File: config.mk
export PLATFORM = ihp-sg13g2
export DESIGN_NAME = beep_arbiter
export DESIGN_NICKNAME = d
export VERILOG_FILES = /design/src/rtl/beep_pkg.sv /design/src/rtl/beep_arbiter_tone_gen.sv /design/src/rtl/beep_arbiter.sv
export SDC_FILE = /design/constraint.sdc
export NUM_CORES = 1
export LEC_CHECK = 0
export BUFFER_PORTS_ARGS = -buffer_cell sg13g2_buf_2
export CAP_MARGIN = 20
export CORE_UTILIZATION = 61
export CTS_BUF_LIST = sg13g2_buf_16
export DETAILED_ROUTE_END_ITERATION = 12
export GPL_TIMING_DRIVEN = 0
export PLACE_DENSITY = 0.8
export RECOVER_POWER = 25
export SYNTH_ARGS = -nofsm -noshare
export SYNTH_HDL_FRONTEND = slang
export SYNTH_SLANG_ARGS = --single-unit
File: constraint.sdc
create_clock -name sys_clk_i -period 2.3 [get_ports sys_clk_i]
set_clock_uncertainty 0.1 [all_clocks]
set_input_delay 0.23 -clock sys_clk_i [delete_from_list [all_inputs] [get_ports sys_clk_i]]
set_output_delay 0.23 -clock sys_clk_i [all_outputs]
set_load 0.1 [all_outputs]
File: src/rtl/beep_pkg.sv
// Shared types and constants for the beep arbiter: FSM states, field widths
// and the tone half-period table (C4..B4 at a 50 MHz system clock).
package beep_pkg;
  localparam int N_REQ  = 3;
  localparam int TONE_W = 3;
  localparam int DUR_W  = 8;
  localparam int HP_W   = 17;
  localparam int IDX_W  = 2;

  typedef enum logic [1:0] {IDLE, PLAY, GAP} state_e;

  function automatic logic [HP_W-1:0] half_period(input logic [TONE_W-1:0] tone);
    case (tone)
      3'd1:    return 17'd95420;
      3'd2:    return 17'd85034;
      3'd3:    return 17'd75758;
      3'd4:    return 17'd71633;
      3'd5:    return 17'd63776;
      3'd6:    return 17'd56818;
      3'd7:    return 17'd50607;
      default: return 17'd0;
    endcase
  endfunction
endpackage

File: src/rtl/beep_arbiter_tone_gen.sv
// Square-wave generator: toggles its output every half_i enabled cycles.
// A synchronous clear restarts the wave low with the counter at zero.
module tone_gen
  import beep_pkg::*;
(
  input  logic            sys_clk_i,
  input  logic            ext_rst_n,
  input  logic            en_i,
  input  logic            clr_i,
  input  logic [HP_W-1:0] half_i,
  output logic            tone_o
);
  logic [HP_W-1:0] cnt_q;
  logic            tone_q;

  always_ff @(posedge sys_clk_i or negedge ext_rst_n) begin
    if (!ext_rst_n) begin
      cnt_q  <= '0;
      tone_q <= 1'b0;
    end else if (clr_i) begin
      cnt_q  <= '0;
      tone_q <= 1'b0;
    end else if (en_i) begin
      if ({1'b0, cnt_q} + 1'b1 >= {1'b0, half_i}) begin
        cnt_q  <= '0;
        tone_q <= ~tone_q;
      end else begin
        cnt_q  <= cnt_q + 1'b1;
      end
    end
  end

  assign tone_o = tone_q;
endmodule

File: src/rtl/beep_arbiter.sv
// Fixed-priority arbiter for a single buzzer: grants one requester, plays its
// tone for dur ms, pulses done, then enforces a silent gap before re-arbitrating.
module beep_arbiter
  import beep_pkg::*;
#(
  parameter int              MS_DIV = 50000,
  parameter int              GAP_MS = 5,
  parameter logic [HP_W-1:0] HP_OVR = '0   // nonzero replaces the table for every tone
) (
  input  logic                    sys_clk_i,
  input  logic                    ext_rst_n,
  input  logic [N_REQ-1:0]        req_i,
  input  logic [N_REQ*TONE_W-1:0] tone_i,
  input  logic [N_REQ*DUR_W-1:0]  dur_i,
  input  logic                    stop_i,
  output logic [N_REQ-1:0]        ack_o,
  output logic [N_REQ-1:0]        done_o,
  output logic                    busy_o,
  output logic                    beep
);
  localparam int PW = (MS_DIV > 1) ? $clog2(MS_DIV) : 1;

  state_e            state_q, state_d;
  logic [IDX_W-1:0]  idx_q, idx_d, gnt_idx;
  logic [TONE_W-1:0] tone_q, tone_d;
  logic [DUR_W-1:0]  dur_q, dur_d, cnt_q, cnt_d, cnt_inc;
  logic [PW-1:0]     ms_q, ms_d;
  logic [N_REQ-1:0]  ack_q, ack_d, done_q, done_d;
  logic              tick, play_end, gap_end;

  always_comb begin
    gnt_idx = '0;
    for (int k = N_REQ-1; k >= 0; k--)
      if (req_i[k]) gnt_idx = IDX_W'(k);
  end

  assign tick     = (ms_q == PW'(MS_DIV-1));
  assign cnt_inc  = (cnt_q == '1) ? cnt_q : cnt_q + 1'b1;
  // dur==0 exits on the very first PLAY cycle; stop and expiry share one exit
  assign play_end = stop_i || (dur_q == '0) || (tick && cnt_inc == dur_q);
  assign gap_end  = tick && (cnt_inc == DUR_W'(GAP_MS));

  always_comb begin
    state_d = state_q;
    idx_d   = idx_q;
    tone_d  = tone_q;
    dur_d   = dur_q;
    ack_d   = '0;
    done_d  = '0;
    ms_d    = tick ? '0 : ms_q + 1'b1;
    cnt_d   = tick ? cnt_inc : cnt_q;
    case (state_q)
      IDLE: begin
        ms_d  = '0;
        cnt_d = '0;
        if (|req_i) begin
          state_d        = PLAY;
          idx_d          = gnt_idx;
          tone_d         = tone_i[TONE_W*gnt_idx +: TONE_W];
          dur_d          = dur_i[DUR_W*gnt_idx +: DUR_W];
          ack_d[gnt_idx] = 1'b1;
        end
      end
      PLAY: begin
        if (play_end) begin
          state_d      = GAP;
          done_d[idx_q] = 1'b1;
          ms_d         = '0;
          cnt_d        = '0;
        end
      end
      GAP: begin
        if (gap_end) state_d = IDLE;
      end
      default: state_d = IDLE;
    endcase
  end

  always_ff @(posedge sys_clk_i or negedge ext_rst_n) begin
    if (!ext_rst_n) begin
      state_q <= IDLE;
      idx_q   <= '0;
      tone_q  <= '0;
      dur_q   <= '0;
      ms_q    <= '0;
      cnt_q   <= '0;
      ack_q   <= '0;
      done_q  <= '0;
    end else begin
      state_q <= state_d;
      idx_q   <= idx_d;
      tone_q  <= tone_d;
      dur_q   <= dur_d;
      ms_q    <= ms_d;
      cnt_q   <= cnt_d;
      ack_q   <= ack_d;
      done_q  <= done_d;
    end
  end

  logic            tg_en, tg_clr;
  logic [HP_W-1:0] tg_half;

  // clearing on the exit edge forces beep low in the same cycle done rises
  assign tg_en   = (state_q == PLAY) && (tone_q != '0);
  assign tg_clr  = (state_q != PLAY) || (state_d != PLAY);
  assign tg_half = (HP_OVR != '0) ? HP_OVR : half_period(tone_q);

  tone_gen u_tone_gen (
    .sys_clk_i (sys_clk_i),
    .ext_rst_n (ext_rst_n),
    .en_i      (tg_en),
    .clr_i     (tg_clr),
    .half_i    (tg_half),
    .tone_o    (beep)
  );

  assign ack_o  = ack_q;
  assign done_o = done_q;
  assign busy_o = (state_q != IDLE);
endmodule

==> results.ini, run 1 <==
[clock_network]
clk_pin_slew_worst_paths_ns=0.02
h-tree-depth=4
cts_tree=built
numClockSinks=63
numCtsBuffers=17
root_buffer=buf_16
clock_latency_ns=0.22
clockBufferDepth=2
hold_buffers=0

[critical_path]
path_max_fanout=8
cp_slowest_stage_delay_ns=0.17
crit_family=buffers and inverters
crit_path_top_delay_cell=dfrbpq_1
r2r-end=u_tone_gen.cnt_q[15]$_DFFE_PN0P_
crit_start=cnt_q[0]$_DFF_PN0_
path_cells=buf_4 > buf_8 > and3_1 > buf_8 > buf_8 > buf_8 > a22oi_1 > o21ai_1 > a221oi_1 > a221oi_1 > a21o_1 > buf_2 > buf_8 > buf_2 > buf_8 > nor2_1 > o21ai_1 > nand2_1
cp-start-kind=flip-flop
reg2reg_slack_ns=0.1
end_kind=flip-flop
cpMostUsedCell=buf_8
arrival_ns=2.19
timing.rr.start=cnt_q[0]$_DFF_PN0_
critPathBufInv=9
critPathRequiredTime_ns=2.29
ff2ff_path_depth=18
path_class=reg -> reg

[die]
die_h_um=152
initial_core_util_pct=63.1
die-area_mm2=0.0231
tapCellCount=0
core_area_mm2=0.0132
die_x_um=152
rows=30
io_pins=47

[finish]
area_delta_synth_final_pct=22.6
design_area_mm2=0.0102
final_nets=780
n_antenna_cell=0
drive_gt1_share_pct=15.1

[sta]
worst_hold_slack_ns=0.125
setup_viol=0
period_share_pct=95.8
setup-tns-final_ns=0
min_period_ns=2.20
slew_viol_final=0
fanout_violations=1
worstMarginPinSlew_ns=0.441
clock.fmax_mhz=454
finalHoldViolCount=0
setup_slack_ns=0.0961
maxSlewHeadroom_pct=82.4

[global_route]
gr-usage-all-layers_pct=11.2
grt_max_degree=17
grt_pass1_wl_um=30500
grt_pass1_vias=4701
antenna_found_initial=0
gr-total-overflow=0

[route]
wirelength_um=19700
post_drt_wl_per_cell_um=26.6
first_iter_violations=560
firstDrtPassIters=4
ant_nets=0
dr_total_vias=5179
route.detailed.drc=0
via_per_inst=7.00

[placement]
place_area_mm2=0.00908
place_ws_ns=-0.456
dpl.hpwl_um=14200
io_buffers=45
globalplace.congestion=0.446

[power_and_ir_drop]
p_int_mw=3.27
clkPwrFrac_pct=32.3
leakage_nw=267
peakVddDrop_mv=15.5
p_sw_share_pct=27.9
combPwrFrac_pct=27.7
seqPwrFrac_pct=40.0
switchingPower_mw=1.26
p_per_area_mw_per_mm2=443

[synth]
avgSynthCellArea_um2=13.7
synthCells=610
yosysSeqAreaShare_pct=37.0
synth-main-ff-cell=dfrbpq_1
ys_types=32
ys_warn_count=1
syn_nets=649
ys_ff_latch=63
netlist_area_mm2=0.00835

[flow_run]
cap_violations=0

[run_status]
violations=max-fanout violations
status=finished, violations left

[min_path]
whs_path_depth=2
hp-class=in -> reg
hold_start=req_i[1]
holdPathEnd=ack_o[2]$_DFF_PN0_

flip-flops by register name (all words and copies together) (netlist names):
name	flops
ack_o	3
cnt_q	8
done_o	3
dur_q	8
idx_q	2
ms_q	16
state_q	2
tone_q	3
u_tone_gen.cnt_q	17
u_tone_gen.tone_o	1
worst max-delay path by stage:
stage | endpoint | slack [ns] | depth (start not counted)
after CTS | u_tone_gen.cnt_q[5]$_DFFE_PN0P_ | 0.001 | 14
after detailed placement | u_tone_gen.cnt_q[15]$_DFFE_PN0P_ | -0.46 | 17
after global routing | u_tone_gen.cnt_q[9]$_DFFE_PN0P_ | -0.06 | 16
after global placement | u_tone_gen.cnt_q[10]$_DFFE_PN0P_ | 0.15 | 15
final | u_tone_gen.cnt_q[15]$_DFFE_PN0P_ | 0.1 | 18
after floorplan | u_tone_gen.tone_o$_DFFE_PN0P_ | 0.45 | 12
logic make-up after synthesis:
kind of cell,after synthesis,share of synthesized area (%)
buf+inv,92,9.24
flops,63,37.0
xor+xnor,29,5.04
simple gates,280,29.9
compound gates,137,16.9
mux,9,1.96
area by class of cell:
| type | instances | area [um2] |
|---|---|---|
| multi-input combinational | 455 | 4530 |
| clock buffer | 17 | 771 |
| buffer | 62 | 653 |
| inverter | 28 | 152 |
| clock inverter | 1 | 5.44 |
| sequential | 63 | 3090 |
| timing repair buffer | 114 | 1030 |
| fill | 545 | 3000 |
placed cells by master (no fill, tap or decap), drive strengths merged:
master / count
a21o: 10
xnor2: 20
a22oi: 35
nand2b: 10
o21ai: 56
nor4: 13
nand3: 21
a221oi: 12
and2: 11
and3: 6
xor2: 9
and4: 8
inv: 29
or4: 3
dfrbpq: 63
buf: 193
nand3b: 5
or3: 2
mux2: 9
a21oi: 24
nand4: 13
nor3: 42
nand2: 71
nor2b: 12
or2: 13
nor2: 50
Yosys cell counts (20+ instances only):
| cell type | instances | area, um2 |
|---|---|---|
| a21oi_1 | 23 | 209 |
| o21ai_1 | 56 | 508 |
| a22oi_1 | 35 | 380 |
| inv_1 | 28 | 152 |
| nor3_1 | 42 | 381 |
| nor2_1 | 50 | 363 |
| nand2_1 | 71 | 515 |
| xnor2_1 | 20 | 290 |
| nand3_1 | 21 | 191 |
| buf_1 | 40 | 290 |
| dfrbpq_1 | 63 | 3090 |
timing repair:
action,CTS,global route
setup buffers,4,20
pin swaps,4,14
endpoints found under the setup margin,37,32
resized for setup,23,24
power by group through the flow:
stage	Clock, mW	Combinational, mW	Sequential, mW
2_1_floorplan	0	0.745	1.86
3_3_place_gp	0	1.05	1.82
3_5_place_dp	0	1.14	1.82
4_1_cts	1.48	1.19	1.81
5_1_grt	1.52	1.36	1.83
6_report	1.46	1.26	1.82
per-layer routing:
metal | wire length [um] | global-route usage [%] | vias to the layer above | share of wire (%)
Metal2 | 10000 | 31.1 | 2323 | 51
Metal1 | - | - | 2440 | -
Metal5 | 30 | 0 | - | 0.15
Metal4 | 2350 | 1.24 | 12 | 12
Metal3 | 7250 | 14.6 | 404 | 37
worst reg2reg max path: stages (launching register included):
cell      delay [ns]
dfrbpq_1        0.17
buf_4           0.09
buf_8           0.08
and3_1          0.14
buf_8           0.09
buf_8           0.07
buf_8           0.07
a22oi_1         0.07
o21ai_1         0.15
a221oi_1        0.12
a221oi_1        0.16
a21o_1          0.16
buf_2           0.09
buf_8           0.10
buf_2           0.11
buf_8           0.10
nor2_1          0.05
o21ai_1         0.12
nand2_1         0.06
metrics by stage:
| stage | std cells | util [%] | power, mW |
|---|---|---|---|
| final | 740 | 77.4 | 4.53 |
| after global routing | 740 | 77.4 | 4.72 |
| after global placement | 655 | 66.2 | 2.87 |
| after floorplan | 610 | - | 2.60 |
| after CTS | 721 | 75.3 | 4.48 |
| after detailed placement | 700 | 68.7 | 2.96 |
Note: power is estimated with default switching activity, not from simulation.
==> run 2, diff against run 1 <==
--- a/config.mk
+++ b/config.mk
@@ -5,14 +5,16 @@
 export SDC_FILE = /design/constraint.sdc
 export NUM_CORES = 1
 export LEC_CHECK = 0
+export ABC_AREA = 1
 export BUFFER_PORTS_ARGS = -buffer_cell sg13g2_buf_2
 export CAP_MARGIN = 20
-export CORE_UTILIZATION = 61
+export CORE_UTILIZATION = 47
 export CTS_BUF_LIST = sg13g2_buf_16
 export DETAILED_ROUTE_END_ITERATION = 12
 export GPL_TIMING_DRIVEN = 0
-export PLACE_DENSITY = 0.8
+export PLACE_DENSITY = 0.65
 export RECOVER_POWER = 25
+export SLEW_MARGIN = 5
 export SYNTH_ARGS = -nofsm -noshare
 export SYNTH_HDL_FRONTEND = slang
 export SYNTH_SLANG_ARGS = --single-unit
==> run 2 against run 1 <==
  * The run still ends with max-fanout violations unresolved
  * Non-clock buffer count fell by 56
  * Combinational power shrank 26%
  * Power down 7.7%
  * Via count decreased by 30%
  * Critical path depth grew 3
  * Core utilization fell by 16 points
  * Highest routed layer is now Metal4
  * Cell count fell by 16%
  * Largest power group unchanged
  * Design area decreased by 17%
  * Critical endpoint is now u_tone_gen.cnt_q[7]$_DFFE_PN0P_
  * Register-to-register slack lost 0.06 ns
==> results.ini, run 2 <==
[placement]
io_buffers=46  ; was 45
dpl.hpwl_um=9980  ; was 14200 um
globalplace.congestion=0.597  ; was 0.446

[sta]
slew_viol_final=0  ; unchanged
finalHoldViolCount=0  ; unchanged
worst_hold_slack_ns=0.137  ; was 0.125 ns
min_period_ns=2.27  ; was 2.20 ns
rsz0062_at_grt=true
maxSlewHeadroom_pct=86.6  ; was 82.4%
worstMarginPinSlew_ns=0.337  ; was 0.441 ns
clock.fmax_mhz=441  ; was 454 MHz
setup_viol=0  ; unchanged
period_share_pct=98.6  ; was 95.8%
fanout_violations=1  ; unchanged

[power_and_ir_drop]
peakVddDrop_mv=9.32  ; was 15.5 mV
p_total_mw=4.19  ; was 4.53 mW
p_per_area_mw_per_mm2=491  ; was 443 mW/mm2
leakage_nw=390  ; was 267 nW

[clock_network]
clock_latency_ns=0.22  ; about the same
numCtsBuffers=17  ; unchanged
cts_tree=built  ; unchanged
clk_pin_slew_worst_paths_ns=0.02  ; about the same
clockBufferDepth=2  ; unchanged
root_buffer=buf_16  ; unchanged
hold_buffers=0  ; unchanged
h-tree-depth=4  ; unchanged
numClockSinks=63  ; unchanged

[synth]
netlist_area_mm2=0.00675  ; was 0.00835 mm2
synth_top_area_cell=dfrbpq_1  ; unchanged
synth-compound-area-share_pct=10.1  ; was 16.9%
avgSynthCellArea_um2=13.4  ; was 13.7 um2
synth_common_cells=106 x nand2_1, 67 x nor2_1, 63 x dfrbpq_1  ; was 71 x nand2_1, 63 x dfrbpq_1, 56 x o21ai_1
synth_comb_area_leader=simple AND/OR/NAND/NOR gates  ; unchanged
synth_top_area_share_pct=45.7  ; was 37.0%
yosysSeqAreaShare_pct=45.7  ; was 37.0%
synthCells=503  ; was 610
synth_mux_area_share_pct=0  ; was 1.96%
syn_nets=542  ; was 649
synth_most_common_cell=nand2_1  ; unchanged
ys_ff_latch=63  ; unchanged
synth-simple-area-share_pct=33.0  ; was 29.9%
synth_xor_area_share_pct=4.09  ; was 5.04%
ys_types=26  ; was 32
synthTopCellsByArea=dfrbpq_1 46%, nand2_1 11%, nor2_1 7.2%, a21oi_1 5.0%, inv_1 4.5%  ; was dfrbpq_1 37%, nand2_1 6.2%, o21ai_1 6.1%, nor3_1 4.6%, a22oi_1 4.6%
synth-main-ff-cell=dfrbpq_1  ; unchanged
ys_warn_count=1  ; unchanged

[critical_path]
cp-start-kind=flip-flop  ; unchanged
endpoint=u_tone_gen.cnt_q[7]$_DFFE_PN0P_  ; was u_tone_gen.cnt_q[15]$_DFFE_PN0P_
end_kind=flip-flop  ; unchanged
r2r-end=u_tone_gen.cnt_q[7]$_DFFE_PN0P_  ; was u_tone_gen.cnt_q[15]$_DFFE_PN0P_
arrival_ns=2.26  ; was 2.19 ns
reg2reg_slack_ns=0.03  ; was 0.1 ns
timing.rr.start=u_tone_gen.cnt_q[0]$_DFFE_PN0P_  ; was cnt_q[0]$_DFF_PN0_
path_class=reg -> reg  ; unchanged
path_max_fanout=8  ; unchanged
critPathRequiredTime_ns=2.29  ; about the same
ff2ff_path_depth=21  ; was 18
crit_start=u_tone_gen.cnt_q[0]$_DFFE_PN0P_  ; was cnt_q[0]$_DFF_PN0_

[route]
ant_nets=0  ; unchanged
first_iter_violations=173  ; was 560
wirelength_um=13100  ; was 19700 um
wl_metal3_um=6520  ; was 7250 um
post_drt_wl_per_cell_um=21.0  ; was 26.6 um
dr_total_vias=3605  ; was 5179
firstDrtPassIters=4  ; unchanged
route.detailed.drc=0  ; unchanged
wl_metal2_um=6200  ; was 10000 um
wl_metal4_um=375  ; was 2350 um
via_per_inst=5.77  ; was 7.00

[finish]
top_regs=u_tone_gen.cnt_q: 17 flops, ms_q: 16 flops  ; unchanged
largest_reg_flops=17  ; unchanged
final_nets=665  ; was 780
post-route-util_pct=60.9  ; was 77.4%
n_antenna_cell=0  ; unchanged
most-common-layout-cells=98 x nand2_1, 65 x nor2_1, 61 x dfrbpq_1  ; was 92 x buf_1, 70 x nand2_1, 63 x dfrbpq_1
area_delta_synth_final_pct=26.3  ; was 22.6%
drive_gt1_share_pct=18.1  ; was 15.1%
regMostFlops=u_tone_gen.cnt_q  ; unchanged
final_common_cell=nand2_1  ; was buf_1

[die]
die-area_mm2=0.0240  ; was 0.0231 mm2
die_h_um=155  ; was 152 um
rows=31  ; was 30
die_x_um=155  ; was 152 um
initial_core_util_pct=48.2  ; was 63.1%
io_pins=47  ; unchanged
core_area_mm2=0.0140  ; was 0.0132 mm2
tapCellCount=0  ; unchanged

[run_status]
violations=max-fanout violations  ; unchanged
status=finished, violations left  ; unchanged

[min_path]
hp-class=in -> reg  ; unchanged
whs_path_depth=3  ; was 2

[global_route]
grt_pass1_vias=3649  ; was 4701
antenna_found_initial=0  ; unchanged
grt_pass1_wl_um=21100  ; was 30500 um
grt_max_degree=17  ; unchanged
gr-usage-all-layers_pct=7.71  ; was 11.2%
gr-total-overflow=0  ; unchanged

[flow_run]
cap_violations=0  ; unchanged

==> run 2: cell count changes after synthesis, moves of 10 or more <==
cell      before  now
a221oi_1      12    0
nor2_1        50   67
o21ai_1       56   33
nor3_1        42   29
and2_1        11    1
buf_1         40   10
nand2_1       71  106
a22oi_1       35    1
a21oi_1       23   37
inv_1         28   56
or2_1         13    1
==> run 2: worst min path at each step <==
stage	from	end	slack, ns
floorplan	ms_q[0]$_DFF_PN0_	ms_q[0]$_DFF_PN0_	0.15
global placement	ms_q[0]$_DFF_PN0_	ms_q[0]$_DFF_PN0_	0.16
detailed placement	ms_q[0]$_DFF_PN0_	ms_q[0]$_DFF_PN0_	0.17
CTS	dur_i[22]	dur_q[6]$_DFFE_PN0P_	0.14
global route	dur_i[17]	dur_q[1]$_DFFE_PN0P_	0.14
finish	dur_i[18]	dur_q[2]$_DFFE_PN0P_	0.14
==> run 2: cells by family after synthesis <==
kind of cell,count (synthesis)
flops,63
buf+inv,74
simple gates,273
xor+xnor,19
compound gates,74
==> run 2: critical path, cell delays in order (launching register included) <==
cell and delay (ns):
dfrbpq_1 0.18, buf_8 0.07, nand3_1 0.11, nor3_2 0.13
nand4_1 0.17, nor2_2 0.11, nand4_1 0.10, buf_4 0.11
nor2_2 0.07, nand3_1 0.08, buf_4 0.10, xnor2_1 0.13
nor2_2 0.09, nor2_2 0.05, nand2_2 0.03, nand2_2 0.05
nand2_2 0.06, nand2_2 0.08, buf_8 0.09, buf_16 0.07
buf_1 0.06, o21ai_1 0.07
==> run 2: power breakdown <==
part           switching (mW)  internal [mW]  total, mW
clock                   0.390           1.06       1.45
sequential             0.0753           1.73       1.80
combinational           0.598          0.332      0.930
==> run 2: what timing repair did <==
item / 4_1_cts / 5_1_grt
resized for setup: 12 / 22
setup endpoints to repair: 19 / 32
pin swaps: 6 / 21
setup buffers: 14 / 21
endpoints found under the hold margin: 0 / 0
==> run 2: metrics by stage <==
step | instances | setup slack (ns) | TNS [ns] | cell area [um2]
floorplan | 503 | 0.313 | 0 | 6750
global placement | 549 | -0.0187 | -0.0715 | 7170
detailed placement | 573 | -0.244 | -3.18 | 7340
CTS | 605 | 0.0119 | 0 | 8270
global route | 625 | -0.215 | -2.65 | 8520
finish | 625 | 0.0317 | 0 | 8520
==> run 2: cell type report <==
class	count	area, um2
Buffer	16	169
Clock buffer	17	771
Clock inverter	1	5.44
Fill cell	773	5480
Inverter	58	330
Multi-Input combinational cell	366	3250
Sequential cell	63	3090
Timing Repair Buffer	104	911
==> run 2: layer usage <==
metal / track usage (%) / share of wire [%]
Metal3: 13.3 / 50
Metal4: 0.152 / 2.9
Metal5: 0 / 0
Metal2: 17.8 / 47
==> run 3, diff against run 2 <==
--- a/config.mk
+++ b/config.mk
@@ -8,11 +8,11 @@
 export ABC_AREA = 1
 export BUFFER_PORTS_ARGS = -buffer_cell sg13g2_buf_2
 export CAP_MARGIN = 20
-export CORE_UTILIZATION = 47
+export CORE_UTILIZATION = 59
 export CTS_BUF_LIST = sg13g2_buf_16
 export DETAILED_ROUTE_END_ITERATION = 12
 export GPL_TIMING_DRIVEN = 0
-export PLACE_DENSITY = 0.65
+export PLACE_DENSITY = 0.79
 export RECOVER_POWER = 25
 export SLEW_MARGIN = 5
 export SYNTH_ARGS = -nofsm -noshare
==> run 3 against run 2 <==
  * The run still ends with max-fanout violations unresolved
  * Wire length rose by 6.2%
  * Worst setup slack better by 0.11 ns
  * Via count up 7.2%
  * Maximum frequency is 5.0% higher
  * Power rose by 0.74%
  * Worst hold slack improved by 0.0057 ns
  * Largest power group unchanged
==> results.ini, run 3 (synthesis results as in run 2) <==
[die]
core_area_mm2=0.0109  ; was 0.0140 mm2
tapCellCount=0  ; unchanged
initial_core_util_pct=62.1  ; was 48.2%
rows=27  ; was 31
die_h_um=142  ; was 155 um
die_x_um=142  ; was 155 um
die-area_mm2=0.0202  ; was 0.0240 mm2
io_pins=47  ; unchanged

[route]
first_iter_violations=322  ; was 173
via_per_inst=5.99  ; was 5.77
ant_nets=0  ; unchanged
firstDrtPassIters=5  ; was 4
post_drt_wl_per_cell_um=21.6  ; was 21.0 um
dr_total_vias=3863  ; was 3605
route.detailed.drc=0  ; unchanged
wirelength_um=13900  ; was 13100 um

[global_route]
gr-total-overflow=0  ; unchanged
grt_pass1_vias=3692  ; was 3649
gr-usage-all-layers_pct=9.37  ; was 7.71%
grt_max_degree=17  ; unchanged
grt_pass1_wl_um=21700  ; was 21100 um
antenna_found_initial=0  ; unchanged

[run_status]
status=finished, violations left  ; unchanged
violations=max-fanout violations  ; unchanged

[power_and_ir_drop]
p_sw_share_pct=25.5  ; was 25.4%
p_per_area_mw_per_mm2=487  ; was 491 mW/mm2
p_total_mw=4.22  ; was 4.19 mW
clkPwrFrac_pct=34.2  ; was 34.7%
combPwrFrac_pct=22.9  ; was 22.2%
seqPwrFrac_pct=42.9  ; was 43.0%
leakage_nw=201  ; was 390 nW
p_int_mw=3.14  ; was 3.12 mW
peakVddDrop_mv=12.9  ; was 9.32 mV
switchingPower_mw=1.08  ; was 1.06 mW

[critical_path]
crit_family=simple AND/OR/NAND/NOR gates  ; unchanged
cp-start-kind=flip-flop  ; unchanged
arrival_ns=2.14  ; was 2.26 ns
path_class=reg -> reg  ; unchanged
cp_slowest_stage_delay_ns=0.20  ; was 0.18 ns
end_kind=flip-flop  ; unchanged
critPathRequiredTime_ns=2.28  ; was 2.29 ns
cpMostUsedCell=nand2_1
critPathBufInv=6  ; unchanged
path_max_fanout=4  ; was 8
crit_path_top_delay_cell=dfrbpq_2  ; was dfrbpq_1

[finish]
n_antenna_cell=0  ; unchanged
final_nets=685  ; was 665
drive_gt1_share_pct=17.2  ; was 18.1%
top_regs=u_tone_gen.cnt_q: 17 flops, ms_q: 16 flops  ; unchanged
nFillCells=450  ; was 773
post-route-util_pct=79.7  ; was 60.9%
most-common-layout-cells=97 x nand2_1, 83 x buf_1, 64 x nor2_1  ; was 98 x nand2_1, 65 x nor2_1, 61 x dfrbpq_1
area_delta_synth_final_pct=28.4  ; was 26.3%
final_common_cell=nand2_1  ; unchanged
design_area_mm2=0.00866  ; was 0.00852 mm2
largest_reg_flops=17  ; unchanged
regMostFlops=u_tone_gen.cnt_q  ; unchanged

[clock_network]
numClockSinks=63  ; unchanged
numCtsBuffers=17  ; unchanged
h-tree-depth=4  ; unchanged
root_buffer=buf_16  ; unchanged
clock_latency_ns=0.21  ; was 0.22 ns
cts_tree=built  ; unchanged
clk_pin_slew_worst_paths_ns=0.02  ; about the same
clockBufferDepth=2  ; unchanged

[sta]
worstMarginPinSlew_ns=0.360  ; was 0.337 ns
min_period_ns=2.16  ; was 2.27 ns
slew_viol_final=0  ; unchanged
fanout_violations=1  ; unchanged
finalHoldViolCount=0  ; unchanged
setup_slack_ns=0.139  ; was 0.0317 ns
period_share_pct=94.0  ; was 98.6%
setup_viol=0  ; unchanged
maxSlewHeadroom_pct=85.6  ; was 86.6%
clock.fmax_mhz=463  ; was 441 MHz

[flow_run]
cap_violations=0  ; unchanged

[placement]
dpl.hpwl_um=9880  ; was 9980 um
io_buffers=46  ; unchanged
place_ws_ns=-0.240  ; was -0.244 ns
place_area_mm2=0.00732  ; was 0.00734 mm2
globalplace.congestion=0.586  ; was 0.597

[min_path]
hp-class=in -> reg  ; unchanged

-- run 3: final cells by class --
| class | instances | area [um2] | share of cell area [%] |
|---|---|---|---|
| plain buffers | 14 | 131 | 1.51 |
| flip-flops and latches | 63 | 3100 | 35.7 |
| clock inverters | 1 | 5.44 | 0.0628 |
| clock buffers | 17 | 771 | 8.90 |
| repair buffers | 126 | 1090 | 12.6 |
| inverters | 58 | 325 | 3.75 |
| multi-input cells | 366 | 3240 | 37.4 |
-- run 3: worst paths after layout --
check                           slack, ns                            start                         endpoint  depth (start not counted)
worst max-delay path                 0.14  u_tone_gen.cnt_q[0]$_DFFE_PN0P_  u_tone_gen.cnt_q[6]$_DFFE_PN0P_                         25
worst min-delay path                 0.14                        dur_i[17]             dur_q[1]$_DFFE_PN0P_                          3
worst max register to register       0.14  u_tone_gen.cnt_q[0]$_DFFE_PN0P_  u_tone_gen.cnt_q[6]$_DFFE_PN0P_                         25
worst min register to register       0.17                ms_q[0]$_DFF_PN0_                ms_q[0]$_DFF_PN0_                          1
max in group asynchronous            1.17                        ext_rst_n             dur_q[2]$_DFFE_PN0P_                          4
min in group asynchronous            0.32                        ext_rst_n  u_tone_gen.cnt_q[9]$_DFFE_PN0P_                          2
-- run 3: layer usage --
metal   part of all wire (%)  track usage (%)  vias to the layer above  wire, um
Metal5                     0                0                        -         0
Metal4                   3.9           0.0923                        0       541
Metal3                    46             15.5                      120      6440
Metal2                    50             22.6                     1779      6930
Metal1                     -                -                     1964         -
-- run 3: worst min-delay path: cells and delay by family --
| family | cells | cell delay (ns) |
|---|---|---|
| AND/OR/NAND/NOR | 1 | 0.06 |
| buffers and inverters | 1 | 0.06 |
| AO/OA/AOI/OAI | 1 | 0.06 |
-- run 3: what timing repair did --
action | CTS | global route
hold buffers | 0 | 0
endpoints found under the hold margin | 0 | 0
cloned | 0 | 0
pin swaps | 13 | 26
setup endpoints to repair | 19 | 28
setup buffers | 22 | 40
resized for setup | 10 | 31
-- run 3: through the flow --
step / TNS, ns / std cells / hold slack [ns]
2_1_floorplan: 0 / 503 / 0.146
3_3_place_gp: 0 / 549 / 0.159
3_5_place_dp: -3.18 / 570 / 0.165
4_1_cts: 0 / 610 / 0.131
5_1_grt: -1.02 / 645 / 0.126
6_report: 0 / 645 / 0.143
-- run 3: power groups by stage --
| stage | clock [mW] | sequential, mW | combinational (mW) |
|---|---|---|---|
| after floorplan | 0 | 1.88 | 0.558 |
| after global placement | 0 | 1.81 | 0.825 |
| after detailed placement | 0 | 1.81 | 0.868 |
| after CTS | 1.45 | 1.80 | 0.890 |
| after global routing | 1.50 | 1.82 | 1.06 |
| final | 1.44 | 1.81 | 0.966 |
